**config.mk**
```make
export PLATFORM = asap7
export DESIGN_NAME = mapper_mmc1_flat
export DESIGN_NICKNAME = d
export VERILOG_FILES = /design/src/rtl/mapper_mmc1_pkg.sv /design/src/rtl/mapper_mmc1_if.sv /design/src/rtl/mapper_mmc1_serial_port.sv /design/src/rtl/mapper_mmc1.sv /design/src/flat_wrapper.sv
export SDC_FILE = /design/constraint.sdc
export NUM_CORES = 1
export LEC_CHECK = 0
export ABC_AREA = 1
export BUFFER_PORTS_ARGS = -buffer_cell BUFx2_ASAP7_75t_R
export CORE_MARGIN = 1
export CORE_UTILIZATION = 51
export CORNER = BC
export DETAILED_ROUTE_END_ITERATION = 7
export PLACE_DENSITY = 0.87
export SYNTH_ARGS = -nofsm -noshare
export SYNTH_HDL_FRONTEND = slang
export SYNTH_SLANG_ARGS = --single-unit
```
**constraint.sdc**
```tcl
# times in ps, capacitances in fF
create_clock -name clk -period 270 [get_ports clk]
set_input_delay 54 -clock clk [delete_from_list [all_inputs] [get_ports clk]]
set_output_delay 54 -clock clk [all_outputs]
set_load 2 [all_outputs]
```
**src/rtl/mapper_mmc1_pkg.sv**
```systemverilog
// Shared constants and types for the MMC1 bank controller: nametable layout
// codes, serial-port register indices and PRG banking modes.
package mapper_mmc1_pkg;

    // Nametable layout codes driven to the cartridge/PPU nametable logic.
    localparam logic [2:0] NAMETABLE_LAYOUT_HORIZONTAL_MIRRORING = 3'd0;
    localparam logic [2:0] NAMETABLE_LAYOUT_VERTICAL_MIRRORING   = 3'd1;
    localparam logic [2:0] NAMETABLE_LAYOUT_SINGLE_SCREEN_LOWER  = 3'd2;
    localparam logic [2:0] NAMETABLE_LAYOUT_SINGLE_SCREEN_UPPER  = 3'd3;

    // Internal register selected by CPU address bits [14:13] of the fifth write.
    typedef enum logic [1:0] {
        REG_CONTROL   = 2'd0,
        REG_CHR_BANK0 = 2'd1,
        REG_CHR_BANK1 = 2'd2,
        REG_PRG_BANK  = 2'd3
    } mmc1_reg_e;

    // PRG banking mode held in control[3:2].
    typedef enum logic [1:0] {
        PRG_MODE_32K_0     = 2'd0,
        PRG_MODE_32K_1     = 2'd1,
        PRG_MODE_FIX_FIRST = 2'd2,
        PRG_MODE_FIX_LAST  = 2'd3
    } prg_mode_e;

    // Power-on control: PRG mode 3, 8 KiB CHR, one-screen lower.
    localparam logic [4:0] CONTROL_RESET = 5'b01100;

    // Maps control[1:0] mirroring bits to a nametable layout code.
    function automatic logic [2:0] layout_from_mirroring(input logic [1:0] mirroring);
        case (mirroring)
            2'd0:    return NAMETABLE_LAYOUT_SINGLE_SCREEN_LOWER;
            2'd1:    return NAMETABLE_LAYOUT_SINGLE_SCREEN_UPPER;
            2'd2:    return NAMETABLE_LAYOUT_VERTICAL_MIRRORING;
            default: return NAMETABLE_LAYOUT_HORIZONTAL_MIRRORING;
        endcase
    endfunction

endpackage

```
**src/rtl/mapper_mmc1_if.sv**
```systemverilog
// Cartridge-side bus of the MMC1: CPU/PPU address and write inputs plus the
// translated memory addresses and nametable layout it produces.
interface mapper_mmc1_if;
    import mapper_mmc1_pkg::*;

    logic        cpu_cycle_en;
    logic        prg_rom_wr;
    logic [7:0]  cpu_data;
    logic [3:0]  prg_last_bank;
    logic [14:0] prg_rom_addr;
    logic [12:0] prg_ram_addr;
    logic [12:0] chr_mem_addr;

    logic [18:0] mmc1_prg_rom_addr;
    logic [14:0] mmc1_prg_ram_addr;
    logic        mmc1_prg_ram_en;
    logic [17:0] mmc1_chr_mem_addr;
    logic [2:0]  mmc1_nametable_layout;

    // Cartridge bus / CPU side.
    modport master (
        output cpu_cycle_en, prg_rom_wr, cpu_data, prg_last_bank,
               prg_rom_addr, prg_ram_addr, chr_mem_addr,
        input  mmc1_prg_rom_addr, mmc1_prg_ram_addr, mmc1_prg_ram_en,
               mmc1_chr_mem_addr, mmc1_nametable_layout
    );

    // Mapper side.
    modport slave (
        input  cpu_cycle_en, prg_rom_wr, cpu_data, prg_last_bank,
               prg_rom_addr, prg_ram_addr, chr_mem_addr,
        output mmc1_prg_rom_addr, mmc1_prg_ram_addr, mmc1_prg_ram_en,
               mmc1_chr_mem_addr, mmc1_nametable_layout
    );

endinterface

```
**src/rtl/mapper_mmc1_serial_port.sv**
```systemverilog
// MMC1 5-bit serial load port: filters RMW double writes, shifts data bit 0
// in LSB-first and emits a one-clk commit (register + value) on the fifth
// write, or a reset strobe on any write with bit 7 set.
module mapper_mmc1_serial_port
    import mapper_mmc1_pkg::*;
(
    input  logic       clk,
    input  logic       rst_n,
    input  logic       cycle_en,
    input  logic       wr,
    input  logic       data_bit0,
    input  logic       data_bit7,
    input  logic [1:0] reg_sel,
    output logic       commit,
    output mmc1_reg_e  commit_reg,
    output logic [4:0] commit_value,
    output logic       reset_strobe
);

    logic       wr_prev;
    logic [3:0] shift;
    logic [2:0] count;
    logic       accept;

    // A write is taken only if the previous CPU cycle was not itself a write.
    assign accept = cycle_en & wr & ~wr_prev;

    // Strobes are valid during the accepting cycle so the top captures on the same edge.
    always_comb begin
        reset_strobe = accept & data_bit7;
        commit       = accept & ~data_bit7 & (count == 3'd4);
        commit_reg   = mmc1_reg_e'(reg_sel);
        commit_value = {data_bit0, shift};
    end

    // Shift state advances only on CPU cycle strobes; fifth write or bit 7 clears it.
    always_ff @(posedge clk or negedge rst_n) begin
        if (!rst_n) begin
            wr_prev <= 1'b0;
            shift   <= 4'd0;
            count   <= 3'd0;
        end else if (cycle_en) begin
            wr_prev <= wr;
            if (accept) begin
                if (data_bit7 || count == 3'd4) begin
                    shift <= 4'd0;
                    count <= 3'd0;
                end else begin
                    shift <= {data_bit0, shift[3:1]};
                    count <= count + 3'd1;
                end
            end
        end
    end

endmodule

```
**src/rtl/mapper_mmc1.sv**
```systemverilog
// MMC1 bank controller: holds control/CHR/PRG bank registers loaded through
// the serial port and translates CPU/PPU addresses combinationally.
module mapper_mmc1
    import mapper_mmc1_pkg::*;
(
    input  logic          clk,
    input  logic          rst_n,
    mapper_mmc1_if.slave  bus
);

    logic       commit;
    mmc1_reg_e  commit_reg;
    logic [4:0] commit_value;
    logic       reset_strobe;

    logic [4:0] control;
    logic [4:0] chr_bank0;
    logic [4:0] chr_bank1;
    logic [4:0] prg_bank;

    prg_mode_e  prg_mode;
    logic [3:0] prg_bank_sel;
    logic       unused_data_bits;

    // Only data bits 0 and 7 have meaning on the serial port.
    assign unused_data_bits = ^bus.cpu_data[6:1];

    mapper_mmc1_serial_port u_serial_port (
        .clk          (clk),
        .rst_n        (rst_n),
        .cycle_en     (bus.cpu_cycle_en),
        .wr           (bus.prg_rom_wr),
        .data_bit0    (bus.cpu_data[0]),
        .data_bit7    (bus.cpu_data[7]),
        .reg_sel      (bus.prg_rom_addr[14:13]),
        .commit       (commit),
        .commit_reg   (commit_reg),
        .commit_value (commit_value),
        .reset_strobe (reset_strobe)
    );

    // Bank registers: loaded on commit; a bit-7 reset forces PRG mode 3 only.
    always_ff @(posedge clk or negedge rst_n) begin
        if (!rst_n) begin
            control   <= CONTROL_RESET;
            chr_bank0 <= 5'd0;
            chr_bank1 <= 5'd0;
            prg_bank  <= 5'd0;
        end else if (reset_strobe) begin
            control[3:2] <= 2'b11;
        end else if (commit) begin
            case (commit_reg)
                REG_CONTROL:   control   <= commit_value;
                REG_CHR_BANK0: chr_bank0 <= commit_value;
                REG_CHR_BANK1: chr_bank1 <= commit_value;
                default:       prg_bank  <= commit_value;
            endcase
        end
    end

    // Zero-latency address translation from the current register contents.
    always_comb begin
        prg_mode = prg_mode_e'(control[3:2]);
        case (prg_mode)
            PRG_MODE_FIX_FIRST:
                prg_bank_sel = bus.prg_rom_addr[14] ? prg_bank[3:0] : 4'd0;
            PRG_MODE_FIX_LAST:
                prg_bank_sel = bus.prg_rom_addr[14] ? bus.prg_last_bank : prg_bank[3:0];
            default:
                prg_bank_sel = {prg_bank[3:1], bus.prg_rom_addr[14]};
        endcase
        bus.mmc1_prg_rom_addr = {1'b0, prg_bank_sel, bus.prg_rom_addr[13:0]};

        bus.mmc1_prg_ram_addr = {2'b00, bus.prg_ram_addr};
        bus.mmc1_prg_ram_en   = ~prg_bank[4];

        if (control[4])
            bus.mmc1_chr_mem_addr = {1'b0, (bus.chr_mem_addr[12] ? chr_bank1 : chr_bank0),
                                     bus.chr_mem_addr[11:0]};
        else
            bus.mmc1_chr_mem_addr = {1'b0, chr_bank0[4:1], bus.chr_mem_addr[12:0]};

        bus.mmc1_nametable_layout = layout_from_mirroring(control[1:0]);
    end

endmodule

```
**src/flat_wrapper.sv**
```systemverilog
// flat-port wrapper written by rule: the top's interface ports become plain ports
module mapper_mmc1_flat import mapper_mmc1_pkg::*;
  (clk, rst_n, bus_cpu_cycle_en, bus_prg_rom_wr, bus_cpu_data, bus_prg_last_bank, bus_prg_rom_addr, bus_prg_ram_addr, bus_chr_mem_addr, bus_mmc1_prg_rom_addr, bus_mmc1_prg_ram_addr, bus_mmc1_prg_ram_en, bus_mmc1_chr_mem_addr, bus_mmc1_nametable_layout);
  mapper_mmc1_if bus_i ();
  input  logic clk;
  input  logic rst_n;
  input wire logic [$bits(bus_i.cpu_cycle_en)-1:0] bus_cpu_cycle_en;
  input wire logic [$bits(bus_i.prg_rom_wr)-1:0] bus_prg_rom_wr;
  input wire logic [$bits(bus_i.cpu_data)-1:0] bus_cpu_data;
  input wire logic [$bits(bus_i.prg_last_bank)-1:0] bus_prg_last_bank;
  input wire logic [$bits(bus_i.prg_rom_addr)-1:0] bus_prg_rom_addr;
  input wire logic [$bits(bus_i.prg_ram_addr)-1:0] bus_prg_ram_addr;
  input wire logic [$bits(bus_i.chr_mem_addr)-1:0] bus_chr_mem_addr;
  output wire logic [$bits(bus_i.mmc1_prg_rom_addr)-1:0] bus_mmc1_prg_rom_addr;
  output wire logic [$bits(bus_i.mmc1_prg_ram_addr)-1:0] bus_mmc1_prg_ram_addr;
  output wire logic [$bits(bus_i.mmc1_prg_ram_en)-1:0] bus_mmc1_prg_ram_en;
  output wire logic [$bits(bus_i.mmc1_chr_mem_addr)-1:0] bus_mmc1_chr_mem_addr;
  output wire logic [$bits(bus_i.mmc1_nametable_layout)-1:0] bus_mmc1_nametable_layout;
  assign bus_i.cpu_cycle_en = bus_cpu_cycle_en;
  assign bus_i.prg_rom_wr = bus_prg_rom_wr;
  assign bus_i.cpu_data = bus_cpu_data;
  assign bus_i.prg_last_bank = bus_prg_last_bank;
  assign bus_i.prg_rom_addr = bus_prg_rom_addr;
  assign bus_i.prg_ram_addr = bus_prg_ram_addr;
  assign bus_i.chr_mem_addr = bus_chr_mem_addr;
  assign bus_mmc1_prg_rom_addr = bus_i.mmc1_prg_rom_addr;
  assign bus_mmc1_prg_ram_addr = bus_i.mmc1_prg_ram_addr;
  assign bus_mmc1_prg_ram_en = bus_i.mmc1_prg_ram_en;
  assign bus_mmc1_chr_mem_addr = bus_i.mmc1_chr_mem_addr;
  assign bus_mmc1_nametable_layout = bus_i.mmc1_nametable_layout;
  mapper_mmc1 u_core (.clk(clk), .rst_n(rst_n), .bus(bus_i));
endmodule
```
**asap7_excerpts/config.mk**
```make
# Excerpt of asap7/config.mk
# A value set with ?= is a default, which the design's own settings replace.
export DONT_USE_CELLS          = *x1p*_ASAP7* *xp*_ASAP7*
export DONT_USE_CELLS          += SDF* ICG*
export PLACE_DENSITY ?= 0.60
export MIN_ROUTING_LAYER       ?= M2
export MIN_CLK_ROUTING_LAYER   ?= M4
export MAX_ROUTING_LAYER       ?= M7
```
**asap7_excerpts/tech.lef**
```lef
# Excerpt of asap7/lef/asap7_tech_1x_201209.lef
LAYER M1
  TYPE ROUTING ;
  DIRECTION VERTICAL ;
  PITCH 0.036 ;
  WIDTH 0.018 ;
END M1
LAYER M2
  TYPE ROUTING ;
  DIRECTION HORIZONTAL ;
  WIDTH 0.018 ;
  PITCH 0.045 0.036 ;
END M2
LAYER M3
  TYPE ROUTING ;
  DIRECTION VERTICAL ;
  PITCH 0.036 ;
  WIDTH 0.018 ;
END M3
LAYER M4
  TYPE ROUTING ;
  DIRECTION HORIZONTAL ;
  PITCH 0.048 ;
  WIDTH 0.024 ;
END M4
LAYER M5
  TYPE ROUTING ;
  DIRECTION VERTICAL ;
  PITCH 0.048 ;
  WIDTH 0.024 ;
END M5
LAYER M6
  TYPE ROUTING ;
  DIRECTION HORIZONTAL ;
  PITCH 0.064 ;
  WIDTH 0.032 ;
END M6
LAYER M7
  TYPE ROUTING ;
  DIRECTION VERTICAL ;
  PITCH 0.064 ;
  WIDTH 0.032 ;
  TYPE ROUTING ;
  DIRECTION VERTICAL ;
END M7
# Excerpt of asap7/lef/asap7sc7p5t_28_R_1x_220121a.lef
SITE asap7sc7p5t
  CLASS CORE ;
  SIZE 0.054 BY 0.270 ;
END asap7sc7p5t
```
**asap7_excerpts/setRC.tcl**
```tcl
# Excerpt of asap7/setRC.tcl
# kohm/um and fF/um, for estimates until the routed wires are extracted.
set_layer_rc -layer M2 -resistance 4.62311E-02 -capacitance 1.84542E-01
set_layer_rc -layer M3 -resistance 3.63251E-02 -capacitance 1.53955E-01
set_layer_rc -layer M4 -resistance 2.03083E-02 -capacitance 1.89434E-01
set_layer_rc -layer M5 -resistance 1.93005E-02 -capacitance 1.71593E-01
set_layer_rc -layer M6 -resistance 1.18619E-02 -capacitance 1.76146E-01
set_layer_rc -layer M7 -resistance 1.25311E-02 -capacitance 1.47030E-01
set_wire_rc -signal -resistance 3.23151E-02 -capacitance 1.73323E-01
set_wire_rc -clock -resistance 5.13971E-02 -capacitance 1.44549E-01
```
**asap7_excerpts/cells.lib**
```liberty
/* Excerpt of the cell library that the flow read, with its values unchanged. Cells: for some kinds
   of gate, the type with the most instances after synthesis of the first run. Some cells of the
   worst setup path after layout of the first run are included. Delay tables are given for some arcs
   of that path, cut to the rows and columns near its slews and loads. Where several tables fit an
   arc's edges, the slowest sets its delay; tables that set no delay on this path are left out. All
   files have the units and conditions of the first. Everything else is left out. */
/* asap7/lib/NLDM/asap7sc7p5t_AO_RVT_FF_nldm_211120.lib.gz */
library (asap7sc7p5t_AO_RVT_FF_nldm_211120) {
  delay_model : table_lookup;
  capacitive_load_unit (1,ff);
  leakage_power_unit : "1pW";
  time_unit : "1ps";
  voltage_unit : "1V";
  nom_temperature : 0;
  nom_voltage : 0.77;
  operating_conditions (PVT_0P77V_0C) {
    process : 1;
    temperature : 0;
    voltage : 0.77;
  }
  lu_table_template (delay_template_7x7_x1) {
    variable_1 : input_net_transition;
    variable_2 : total_output_net_capacitance;
  }
  cell (AO32x1_ASAP7_75t_R) {
    area : 0.11664;
    pin (Y) {
      direction : output;
      function : "(A1 * A2 * A3) + (B1 * B2)";
      timing () {
        related_pin : "B2";
        timing_sense : positive_unate;
        timing_type : combinational;
        when : "(A1 * A2 * !A3 * B1)";
        cell_fall (delay_template_7x7_x1) {
          index_1 ("10, 20");
          index_2 ("0.72, 1.44");
          values ( \
            "22.3644, 24.8512", \
            "25.5046, 27.9711" \
          );
        }
      }
    }
    pin (A1) {
      direction : input;
      capacitance : 0.555933;
      rise_capacitance : 0.551033;
      fall_capacitance : 0.555933;
    }
    pin (A2) {
      direction : input;
      capacitance : 0.469737;
      rise_capacitance : 0.469737;
      fall_capacitance : 0.466388;
    }
    pin (A3) {
      direction : input;
      capacitance : 0.517448;
      rise_capacitance : 0.517448;
      fall_capacitance : 0.513832;
    }
    pin (B1) {
      direction : input;
      capacitance : 0.485909;
      rise_capacitance : 0.485159;
      fall_capacitance : 0.485909;
    }
    pin (B2) {
      direction : input;
      capacitance : 0.443089;
      rise_capacitance : 0.443089;
      fall_capacitance : 0.437955;
    }
  }
}
/* asap7/lib/NLDM/asap7sc7p5t_INVBUF_RVT_FF_nldm_220122.lib.gz */
library (asap7sc7p5t_INVBUF_RVT_FF_nldm_211120) {
  lu_table_template (delay_template_7x7_x1) {
    variable_1 : input_net_transition;
    variable_2 : total_output_net_capacitance;
  }
  cell (BUFx2_ASAP7_75t_R) {
    area : 0.0729;
    leakage_power () {
      value : 86.9786;
    }
    pin (Y) {
      direction : output;
      function : "A";
      timing () {
        related_pin : "A";
        timing_sense : positive_unate;
        timing_type : combinational;
        cell_fall (delay_template_7x7_x1) {
          index_1 ("5, 10");
          index_2 ("1.44, 2.88, 5.76");
          values ( \
            "13.3951, 15.6055, 19.421", \
            "15.033, 17.2451, 21.0313" \
          );
        }
      }
    }
    pin (A) {
      direction : input;
      capacitance : 0.577042;
      rise_capacitance : 0.577042;
      fall_capacitance : 0.576706;
    }
  }
  cell (INVx1_ASAP7_75t_R) {
    area : 0.04374;
    leakage_power () {
      value : 32.6162;
    }
    pin (Y) {
      direction : output;
      function : "!A";
    }
    pin (A) {
      direction : input;
      capacitance : 0.683716;
      rise_capacitance : 0.683678;
      fall_capacitance : 0.683716;
    }
  }
}
/* asap7/lib/NLDM/asap7sc7p5t_SIMPLE_RVT_FF_nldm_211120.lib.gz */
library (asap7sc7p5t_SIMPLE_RVT_FF_nldm_250407) {
  lu_table_template (delay_template_7x7) {
    variable_1 : input_net_transition;
    variable_2 : total_output_net_capacitance;
  }
  cell (NAND2x1_ASAP7_75t_R) {
    area : 0.08748;
    pin (Y) {
      direction : output;
      function : "(!A) + (!B)";
      timing () {
        related_pin : "B";
        timing_sense : negative_unate;
        timing_type : combinational;
        cell_fall (delay_template_7x7) {
          index_1 ("10, 20");
          index_2 ("1.44, 2.88");
          values ( \
            "8.04685, 11.0664", \
            "9.95867, 13.8238" \
          );
        }
      }
    }
    pin (A) {
      direction : input;
      capacitance : 1.07898;
      rise_capacitance : 1.07898;
      fall_capacitance : 1.04531;
    }
    pin (B) {
      direction : input;
      capacitance : 1.08055;
      rise_capacitance : 1.07894;
      fall_capacitance : 1.08055;
    }
  }
  cell (NOR2x1_ASAP7_75t_R) {
    area : 0.08748;
    cell_leakage_power : 45.8729;
    leakage_power () {
      value : 45.8729;
    }
    pin (Y) {
      direction : output;
      function : "(!A * !B)";
    }
    pin (A) {
      direction : input;
      capacitance : 1.08944;
      rise_capacitance : 1.05275;
      fall_capacitance : 1.08944;
    }
    pin (B) {
      direction : input;
      capacitance : 1.10419;
      rise_capacitance : 1.10419;
      fall_capacitance : 1.10223;
    }
  }
  cell (XOR2x2_ASAP7_75t_R) {
    area : 0.16038;
    pin (Y) {
      direction : output;
      function : "(A * !B) + (!A * B)";
      timing () {
        related_pin : "A";
        timing_sense : non_unate;
        timing_type : combinational;
        cell_rise (delay_template_7x7) {
          index_1 ("20, 40");
          index_2 ("1.44, 2.88");
          values ( \
            "27.5547, 30.1879", \
            "31.3886, 34.001" \
          );
        }
      }
    }
    pin (A) {
      direction : input;
      capacitance : 0.995826;
      rise_capacitance : 0.918719;
      fall_capacitance : 0.995826;
    }
    pin (B) {
      direction : input;
      capacitance : 1.08174;
      rise_capacitance : 1.08174;
      fall_capacitance : 1.0752;
    }
  }
}
/* asap7/lib/NLDM/asap7sc7p5t_SEQ_RVT_FF_nldm_220123.lib */
library (asap7sc7p5t_SEQ_RVT_FF_nldm_220123) {
  lu_table_template (delay_template_7x7) {
    variable_1 : input_net_transition;
    variable_2 : total_output_net_capacitance;
  }
  cell (DFFASRHQNx1_ASAP7_75t_R) {
    area : 0.37908;
    leakage_power () {
      value : 190.671;
    }
    pin (QN) {
      direction : output;
      function : "IQN";
      timing () {
        related_pin : "CLK";
        timing_sense : non_unate;
        timing_type : rising_edge;
        cell_fall (delay_template_7x7) {
          index_1 ("10, 20, 40");
          index_2 ("2.88, 5.76");
          values ( \
            "48.2945, 57.9249", \
            "51.0991, 60.73", \
            "55.2367, 64.8754" \
          );
        }
      }
    }
    pin (CLK) {
      direction : input;
      capacitance : 0.503152;
      rise_capacitance : 0.503152;
      fall_capacitance : 0.502958;
    }
    pin (D) {
      direction : input;
      capacitance : 0.623429;
      rise_capacitance : 0.623429;
      fall_capacitance : 0.620511;
    }
    pin (RESETN) {
      direction : input;
      capacitance : 0.802909;
      rise_capacitance : 0.802909;
      fall_capacitance : 0.800303;
    }
    pin (SETN) {
      direction : input;
      capacitance : 1.16446;
      rise_capacitance : 1.16211;
      fall_capacitance : 1.16446;
    }
    ff (IQN,IQNN) {
      clear : "!SETN";
      clocked_on : "CLK";
      next_state : "!D";
      preset : "!RESETN";
    }
  }
}
```
# Yosys cells after proc, flatten, opt, wreduce, memory -nomap -nowiden
# Cells that the tools add are included.
classes:
  reduce_logical: 12
  muxes: 11
  n_eq_ne: 7
  n_bitwise: 10
  n_addsub: 1
ops:
  columns: ["operator", "n"]
  rows:
  - ["4-bit 2-to-1 mux", 5]
  - ["17-bit 2-to-1 mux", 1]
  - ["3-bit AND reduction", 4]
  - ["2-bit equality test (second input constant)", 4]
  - ["4-bit case mux with 2 select lines", 1]
  - ["2-bit case mux with 3 select lines", 1]
  - ["1-bit bitwise AND", 5]
  - ["5-bit 2-to-1 mux", 1]
  - ["1-bit inverter", 5]
  - ["2-bit by 1-bit equality test with 1-bit output (second input constant)", 2]
  - ["2-bit zero test", 2]
  - ["2-bit AND reduction", 2]
  - ["2-bit nonzero test", 2]
  - ["3-bit by 1-bit adder with 3-bit output (second input constant)", 1]
  - ["3-bit equality test (second input constant)", 1]
  - ["3-bit 2-to-1 mux", 1]
  - ["3-bit OR reduction", 1]
  - ["2-bit 2-to-1 mux", 1]
  - ["1-bit logical OR", 1]
totals:
  regBits: 28
  word_cells: 49
  output_inout_bits: 56

# Longest topological paths before layout
# Gate-level depths: netlist of the first run.
logic_depth:
  depth_word: 6
  ltp_mapped: 7
  ltp_nobuf: 7

# By module
# A second synthesis of the first run with hierarchy kept.
hier_totals:
  cells_unflattened: 242
  hier_area_um2: 30.589
modules_own_cells:
  columns: ["module", "area_each_um2", "seq_area_each_um2", "cells_per_inst", "n_inst"]
  rows:
  - ["mapper_mmc1", 23.182, 7.582, 190, 1]
  - ["mapper_mmc1_serial_port", 7.407, 3.033, 52, 1]

# Worst setup path before layout of the first run
# Ideal clock, no wire load.
synth_timing:
  kind: "in2out"
  startpoint: "input bus_prg_rom_addr[14]"
  endpoint: "output bus_mmc1_prg_rom_addr[15]"
  slack_ps: 77.8
  arrival_ps: 138.2
  required_ps: 216.0
  stages: 4
  path_cell_list: "BUFx2 > XOR2x2 > NAND2x1 > AO32x1"
synth_via:
  elab_chain_len: 2
  word_cells_on_any_way: 3
  cone_classes: "3 x mux"
synth_lines:
  columns: ["item", "line", "source"]
  rows:
  - ["from (decl)", "flat_wrapper.sv:11", "input wire logic [$bits(bus_i.prg_rom_addr)-1:0] bus_prg_rom_addr;"]
  - ["4-bit 2-to-1 mux, on equally long branches", "mapper_mmc1.sv:68, mapper_mmc1.sv:66", null]
  - ["4-bit case mux with 2 select lines *", "mapper_mmc1.sv:64", "case (prg_mode)"]
  - ["to (decl)", "flat_wrapper.sv:14", "output wire logic [$bits(bus_i.mmc1_prg_rom_addr)-1:0] bus_mmc1_prg_rom_addr;"]
# Mark *: on every way between the ends. The rest lies on a longest branch, timed or not.

# Worst setup path after layout of the first run
layout_timing:
  startpoint: "register u_core.control[2]"
  endpoint: "output bus_mmc1_prg_rom_addr[15]"
layout_via:
  elab_chain_len: 2
  word_cells_on_any_way: 3
  cone_classes: "2 x eq/ne; 1 x mux"
layout_lines:
  columns: ["item", "line", "source"]
  rows:
  - ["from (decl)", "mapper_mmc1.sv:16", "logic [4:0] control;"]
  - ["from (signal assigned)", "mapper_mmc1.sv:53", "REG_CONTROL: control <= commit_value;"]
  - ["2-bit equality test", "mapper_mmc1.sv:64", null]
  - ["4-bit case mux with 2 select lines *", "mapper_mmc1.sv:64", null]
# Marks and branches as above.

# Cells and area after synthesis of the first run, for the excerpt's cell types
synth_cells_by_type:
  columns: ["cell_type", "n", "area_um2"]
  rows:
  - ["BUFx2", 48, 3.499]
  - ["DFFASRHQNx1", 28, 10.614]
  - ["NOR2x1", 27, 2.362]
  - ["INVx1", 27, 1.181]
  - ["NAND2x1", 15, 1.312]
  - ["AO32x1", 7, 0.816]
  - ["XOR2x2", 3, 0.481]
  - ["types not in the excerpt (18)", 62, 7.538]
  - ["total", 217, 27.804]

# Worst setup path after layout of the first run, arc by arc
# Extracted parasitics: loads include the wires, and delays are computed at the effective capacitance, not at the whole load.
layout_path_start:
  kind: "reg2out"
  launch_clock_arrival_ps: 38.4
layout_path_arcs:
  columns: ["cell_type", "arc", "edge_in_out", "wire_delay_in_ps", "input_slew_ps", "fanout", "load_fF", "arc_delay_ps"]
  rows:
  - ["DFFASRHQNx1", "CLK->QN", "rise->fall", 0.0, 34.4, 3, 2.95, 54.2]
  - ["XOR2x2", "A->Y", "fall->rise", 0.2, 27.6, 2, 2.41, 30.7]
  - ["NAND2x1", "B->Y", "rise->fall", 0.2, 12.2, 3, 1.69, 8.9]
  - ["AO32x1", "B2->Y", "fall->fall", 0.2, 13.3, 1, 0.66, 23.2]
  - ["BUFx2", "A->Y", "fall->fall", 0.1, 8.3, 1, 2.19, 15.5]
layout_capture:
  arrival_ps: 171.8
  required_ps: 216.0
  slack_ps: 44.2

==> out/metrics.cfg, run 1 <==
[die]
die_w_um=9.38
die_h_um=9.38
rows=27
io_pins=113
fp.dieArea_um2=88.0
initial_core_util_pct=51.9
core_um2=53.5

[worst_setup_path]
critPathKind=reg -> out
r2r_cells=7
reg2reg_to=u_core.control[1]
required_ps=216
critPathCapture=bus_mmc1_prg_rom_addr[15]
rr_startpoint=u_core.u_serial_port.wr_prev
path_max_fanout=3
cp.arrival_ps=172
cp-start-kind=flop
critPathCaptureType=primary output
startpoint=u_core.control[2]
worst-r2r-setup-slack_ps=75

[placed_design]
dp.cells=280
io_buffers=25
hpwl_um=353
place.gp.congestion=0.503

[pwr]
comb_power_share_pct=41.8
vdd_ir_drop_max_mv=3.14
leakagePower_nw=13.2
power_frac_clock_pct=14.0
p_per_area_nw_per_um2=16100
p_int_mw=0.288
seq_power_share_pct=44.2
swShare_pct=39.2
power.switching_mw=0.185

[yosys]
yosys_register_bits=28
synth_area_per_cell_um2=0.128
async_reset_ff_share_pct=100
synth_ff_type=DFFASRHQNx1
netlist_area_um2=27.8
synth_warnings=1
ys_seq_area_share_pct=38.2
synth_top_area_cell=DFFASRHQNx1
synth.top_cell.area_share_pct=38.2
synth_cells=217
synthTopCellsByArea=DFFASRHQNx1 38%, BUFx2 13%, NOR2x1 8.5%
ys_types=25

[sta]
rsz0062_at_grt=false
drv_slew=0
hold_viol_final=0
tns_ps=0
tightest_slew_ps=92.6
fin_crit_sh_pct=83.6
setup_viol=0
fmax_mhz=4430
skew_ps=3.59
period_needed_ps=226
hold_ws_ps=19.8
max-slew-margin-rel_pct=71.1

[drt]
wl_m2_um=140
drtIter0Drc=32
ant_nets=0
routedWlPerCell_um=1.55
drc=0
wl_m3_um=221
viasPerCell=5.90
vias=1675
dr.pass1.iters=3
finalWirelength_um=440
wl_m4_um=45

[cts]
cts_hold_repair.buffers=0
clockBufferDepth=2
htree_levels=1
post_cts_resized=0
cts_made_buffers=3
cts_setup_buffers=0
tritoncts=built
cts_sinks=28
clockRootBuffer=BUFx2
clk_latency_ps=39
clkTransAtPathRegs_ps=34

[grt]
overflow=0
grt_max_degree=29
grt_pass1_vias=1602
grt_pass1_wl_um=730
grtUsageTotal_pct=6.39

[worst_hold_path]
hold_class=in -> reg

[cells_and_area]
drive_gt1_share_pct=20.0
syn_to_final_growth_pct=5.87
n_antenna_cell=0
fin_nets=288
layout.cells.non_filler=284

[run]
maxCapViolCount=0

[outcome]
status=complete, no violations

==> layout by cell type (no fill, tap or decap) <==
master	instances
AND2x2	2
DFFASRHQNx1	28
INVx4	1
TIEHIx1	28
NOR2x1	27
NAND3x1	3
OA21x2	4
BUFx3	1
AOI21x1	13
OAI21x1	1
NAND2x2	3
NOR2x2	1
XOR2x2	3
AO21x1	13
AND3x1	1
AO32x1	7
NOR3x1	10
OAI22x1	1
NAND3x2	1
NAND2x1	15
OR3x1	4
INVx3	1
AOI211x1	1
BUFx2	28
TIELOx1	5
INVx1	27
NOR3x2	1
==> cells by family (layout without fill, tap and decap cells) <==
logic type                count (synthesis)  in the layout  share of synthesized area (%)
AOI/OAI and AO/OA                        40             40                           15.5
other                                     2             33                          0.315
buffers and inverters                    76             58                           17.1
DFF                                      28             28                           38.2
and+or+nand+nor                          68             68                           27.1
xor gates and xnor gates                  3              3                           1.73
==> how the worst min path moves through the flow <==
stage	from	to	slack [ps]	cells past startpoint
floorplan	rst_n	u_core.control[2]	28	0
global placement	u_core.u_serial_port.wr_prev	u_core.u_serial_port.wr_prev	38	1
detailed placement	u_core.u_serial_port.wr_prev	u_core.u_serial_port.wr_prev	39	1
CTS	bus_cpu_cycle_en	u_core.u_serial_port.wr_prev	20	2
global route	bus_cpu_cycle_en	u_core.u_serial_port.wr_prev	18	2
finish	bus_cpu_cycle_en	u_core.u_serial_port.wr_prev	20	2
==> Yosys cell counts (2+ instances only) <==
cell type,n
AO32x1,7
NAND2x2,3
NAND3x1,3
BUFx2,48
OR3x1,4
NOR2x1,27
INVx1,27
NOR3x1,10
OA21x2,4
AO21x1,13
AND2x2,2
XOR2x2,3
NAND2x1,15
DFFASRHQNx1,28
AOI21x1,13
==> layout make-up <==
cell class / count / area [um^2]
tap: 54 / 1.57
clock buffer: 3 / 0.219
inverter: 28 / 1.27
fill: 298 / 24.1
sequential: 28 / 10.6
multi-input combinational: 111 / 12.3
clock inverter: 1 / 0.0729
timing repair buffer: 26 / 1.91
tie: 33 / 1.44
==> registers in the layout, summed over array words and instances, names as in the netlist <==
| signal | count |
|---|---|
| u_core.control | 5 |
| u_core.u_serial_port.wr_prev | 1 |
| u_core.chr_bank0 | 5 |
| u_core.prg_bank | 5 |
| u_core.u_serial_port.shift | 4 |
| u_core.u_serial_port.count | 3 |
| u_core.chr_bank1 | 5 |
==> layer usage <==
metal / global-route usage (%) / vias up / share of wire, %
M5: 2.55 / 20 / 6.8
M6: 0.602 / 0 / 0.45
M3: 12.6 / 72 / 50
M1: - / 640 / -
M7: 0 / - / 0
M2: 13.0 / 874 / 32
M4: 2.81 / 69 / 10
==> critical path, cell delays in order (launching register included) <==
cell	delay [ps]
DFFASRHQNx1	54
XOR2x2	31
NAND2x1	9
AO32x1	23
BUFx2	16
==> power by group through the flow <==
stage                     Combinational, mW  Clock (mW)  Sequential, mW
after CTS                             0.199      0.0667           0.210
after floorplan                       0.175           0           0.212
after global placement                0.195           0           0.213
final                                 0.198      0.0662           0.209
after global routing                  0.208      0.0706           0.212
after detailed placement              0.198           0           0.214
==> metrics by stage <==
step / util [%] / total power, mW / cell area (um^2) / setup slack, ps
after detailed placement: 54.4 / 0.412 / 29.1 / 62.8
final: 55.0 / 0.473 / 29.4 / 44.2
after global placement: 54.4 / 0.408 / 29.1 / 63.6
after floorplan: - / 0.387 / 29.2 / 77.8
after global routing: 55.0 / 0.491 / 29.4 / 34.9
after CTS: 55.0 / 0.476 / 29.4 / 43.8
Power figures use the tool's default switching activity.
==> run 2: changes to the inputs <==
CORE_UTILIZATION = 47   (was 51)
PLACE_DENSITY = 0.82   (was 0.87)
clock period = 225 ps   (was 270 ps; I/O delays follow)
==> run 2 against run 1 <==
Net effect:
- wire length decreased by 1.6%
- non-clock buffer count increased by 1
- design area increased by 0.25%
- first-iteration DRC count increased by 38%
- clock-buffer cell count unchanged
- clock skew decreased by 0.051 ps
==> out/metrics.cfg, run 2 (synthesis results as in run 1) <==
[outcome]
status=complete, no violations

[die]
die_w_um=9.69
die_h_um=9.69
core_um2=57.6
fp.dieArea_um2=93.9
initial_core_util_pct=48.3
rows=28
io_pins=113

[grt]
grt_max_degree=29
grtUsageTotal_pct=5.78
grt_pass1_wl_um=730
overflow=0
grt_pass1_vias=1643

[worst_setup_path]
critPathSlowestCell=DFFASRHQNx1
crit_chain=XOR2x2, NAND2x1, AO32x1, BUFx2
path_max_fanout=3
cp.arrival_ps=170
cpPeakStageDelay_ps=54
critPathCaptureType=primary output
critPathKind=reg -> out
cp-start-kind=flop
required_ps=180

[cts]
cts_hold_repair.buffers=0
clkTransAtPathRegs_ps=33
clockBufferDepth=2
cts_sinks=28
cts_made_buffers=3
clk_latency_ps=37
post_cts_resized=0
tritoncts=built
htree_levels=1
clockRootBuffer=BUFx2
cts_setup_buffers=0

[cells_and_area]
nFillCells=311
n_antenna_cell=0
layout.cells.non_filler=286
drive_gt1_share_pct=20.0
mostFrequentLayoutCells=28 x BUFx2, 28 x DFFASRHQNx1, 28 x TIEHIx1
syn_to_final_growth_pct=6.14
fin_nets=289
stdcell_area_um2=29.5

[placed_design]
pre_cts_slack_ps=29.5
hpwl_um=343
place.gp.congestion=0.504
post_dp_cell_area_um2=29.3
dp.cells=283
io_buffers=25

[sta]
max-slew-margin-rel_pct=71.3
tns_ps=0
setup_viol=0
rsz0062_at_grt=false
drv_slew=0
hold_ws_ps=12.2
skew_ps=3.53
hold_viol_final=0
tightest_slew_ps=91.9
fmax_mhz=4640
layout_setup_ws_ps=9.61
fin_crit_sh_pct=95.7
period_needed_ps=215

[worst_hold_path]
hold_class=in -> reg

[pwr]
leakagePower_nw=13.2
vdd_ir_drop_max_mv=3.50
p_per_area_nw_per_um2=19000

[drt]
dr.pass1.iters=2
ant_nets=0
vias=1712
drc=0
viasPerCell=5.99
finalWirelength_um=433
drtIter0Drc=44
routedWlPerCell_um=1.51

[run]
maxCapViolCount=0

-- run 2: cell types whose count changed in the layout (fill, tap and decap cells not counted), sizes merged --
cell / delta
BUF: +1
INV: -1
-- run 2: report_power, final --
part	internal, mW	switching (mW)
Sequential	0.219	0.0326
Clock	0.0184	0.0530
Combinational	0.106	0.131
-- run 2: cell type report --
type,count,area [um^2],share of cell area (%)
clock buffers,3,0.219,0.741
inverters,28,1.27,4.30
multi-input cells,111,12.3,41.8
flip-flops and latches,28,10.6,36.0
well taps,56,1.63,5.53
tie cells,33,1.44,4.89
repair buffers,27,2.00,6.77
-- run 2: final timing paths --
check / start / cells past startpoint / slack (ps) / endpoint
worst min register to register: u_core.u_serial_port.wr_prev / 1 / 39 / u_core.u_serial_port.wr_prev
worst min-delay path: bus_cpu_cycle_en / 2 / 12 / u_core.u_serial_port.wr_prev
min in group asynchronous: rst_n / 1 / 17 / u_core.u_serial_port.count[1]
max in group asynchronous: rst_n / 1 / 166 / u_core.control[3]
worst max-delay path: u_core.control[2] / 4 / 10 / bus_mmc1_prg_rom_addr[17]
worst max register to register: u_core.u_serial_port.wr_prev / 7 / 33 / u_core.control[2]
-- run 2: metrics by stage --
stage	utilization, %	power, mW
finish	51.3	0.560
global route	51.3	0.580
CTS	51.3	0.563
detailed placement	50.9	0.495
global placement	50.9	0.491
floorplan	-	0.465
-- run 2: worst max-delay path, delay by kind of cell, from the launching register on --
family          cells  cell delay (ps)
simple gates        1                9
xor+xnor            1               31
compound gates      1               23
buf+inv             1               15
flops               1               54
-- run 2: layer usage --
layer / wire, um / vias up / global-route usage (%)
M1: - / 640 / -
M6: 1 / 0 / 0.410
M5: 27 / 14 / 2.24
M3: 218 / 86 / 11.7
M7: 0 / - / 0
M2: 147 / 893 / 12.3
M4: 38 / 79 / 1.69
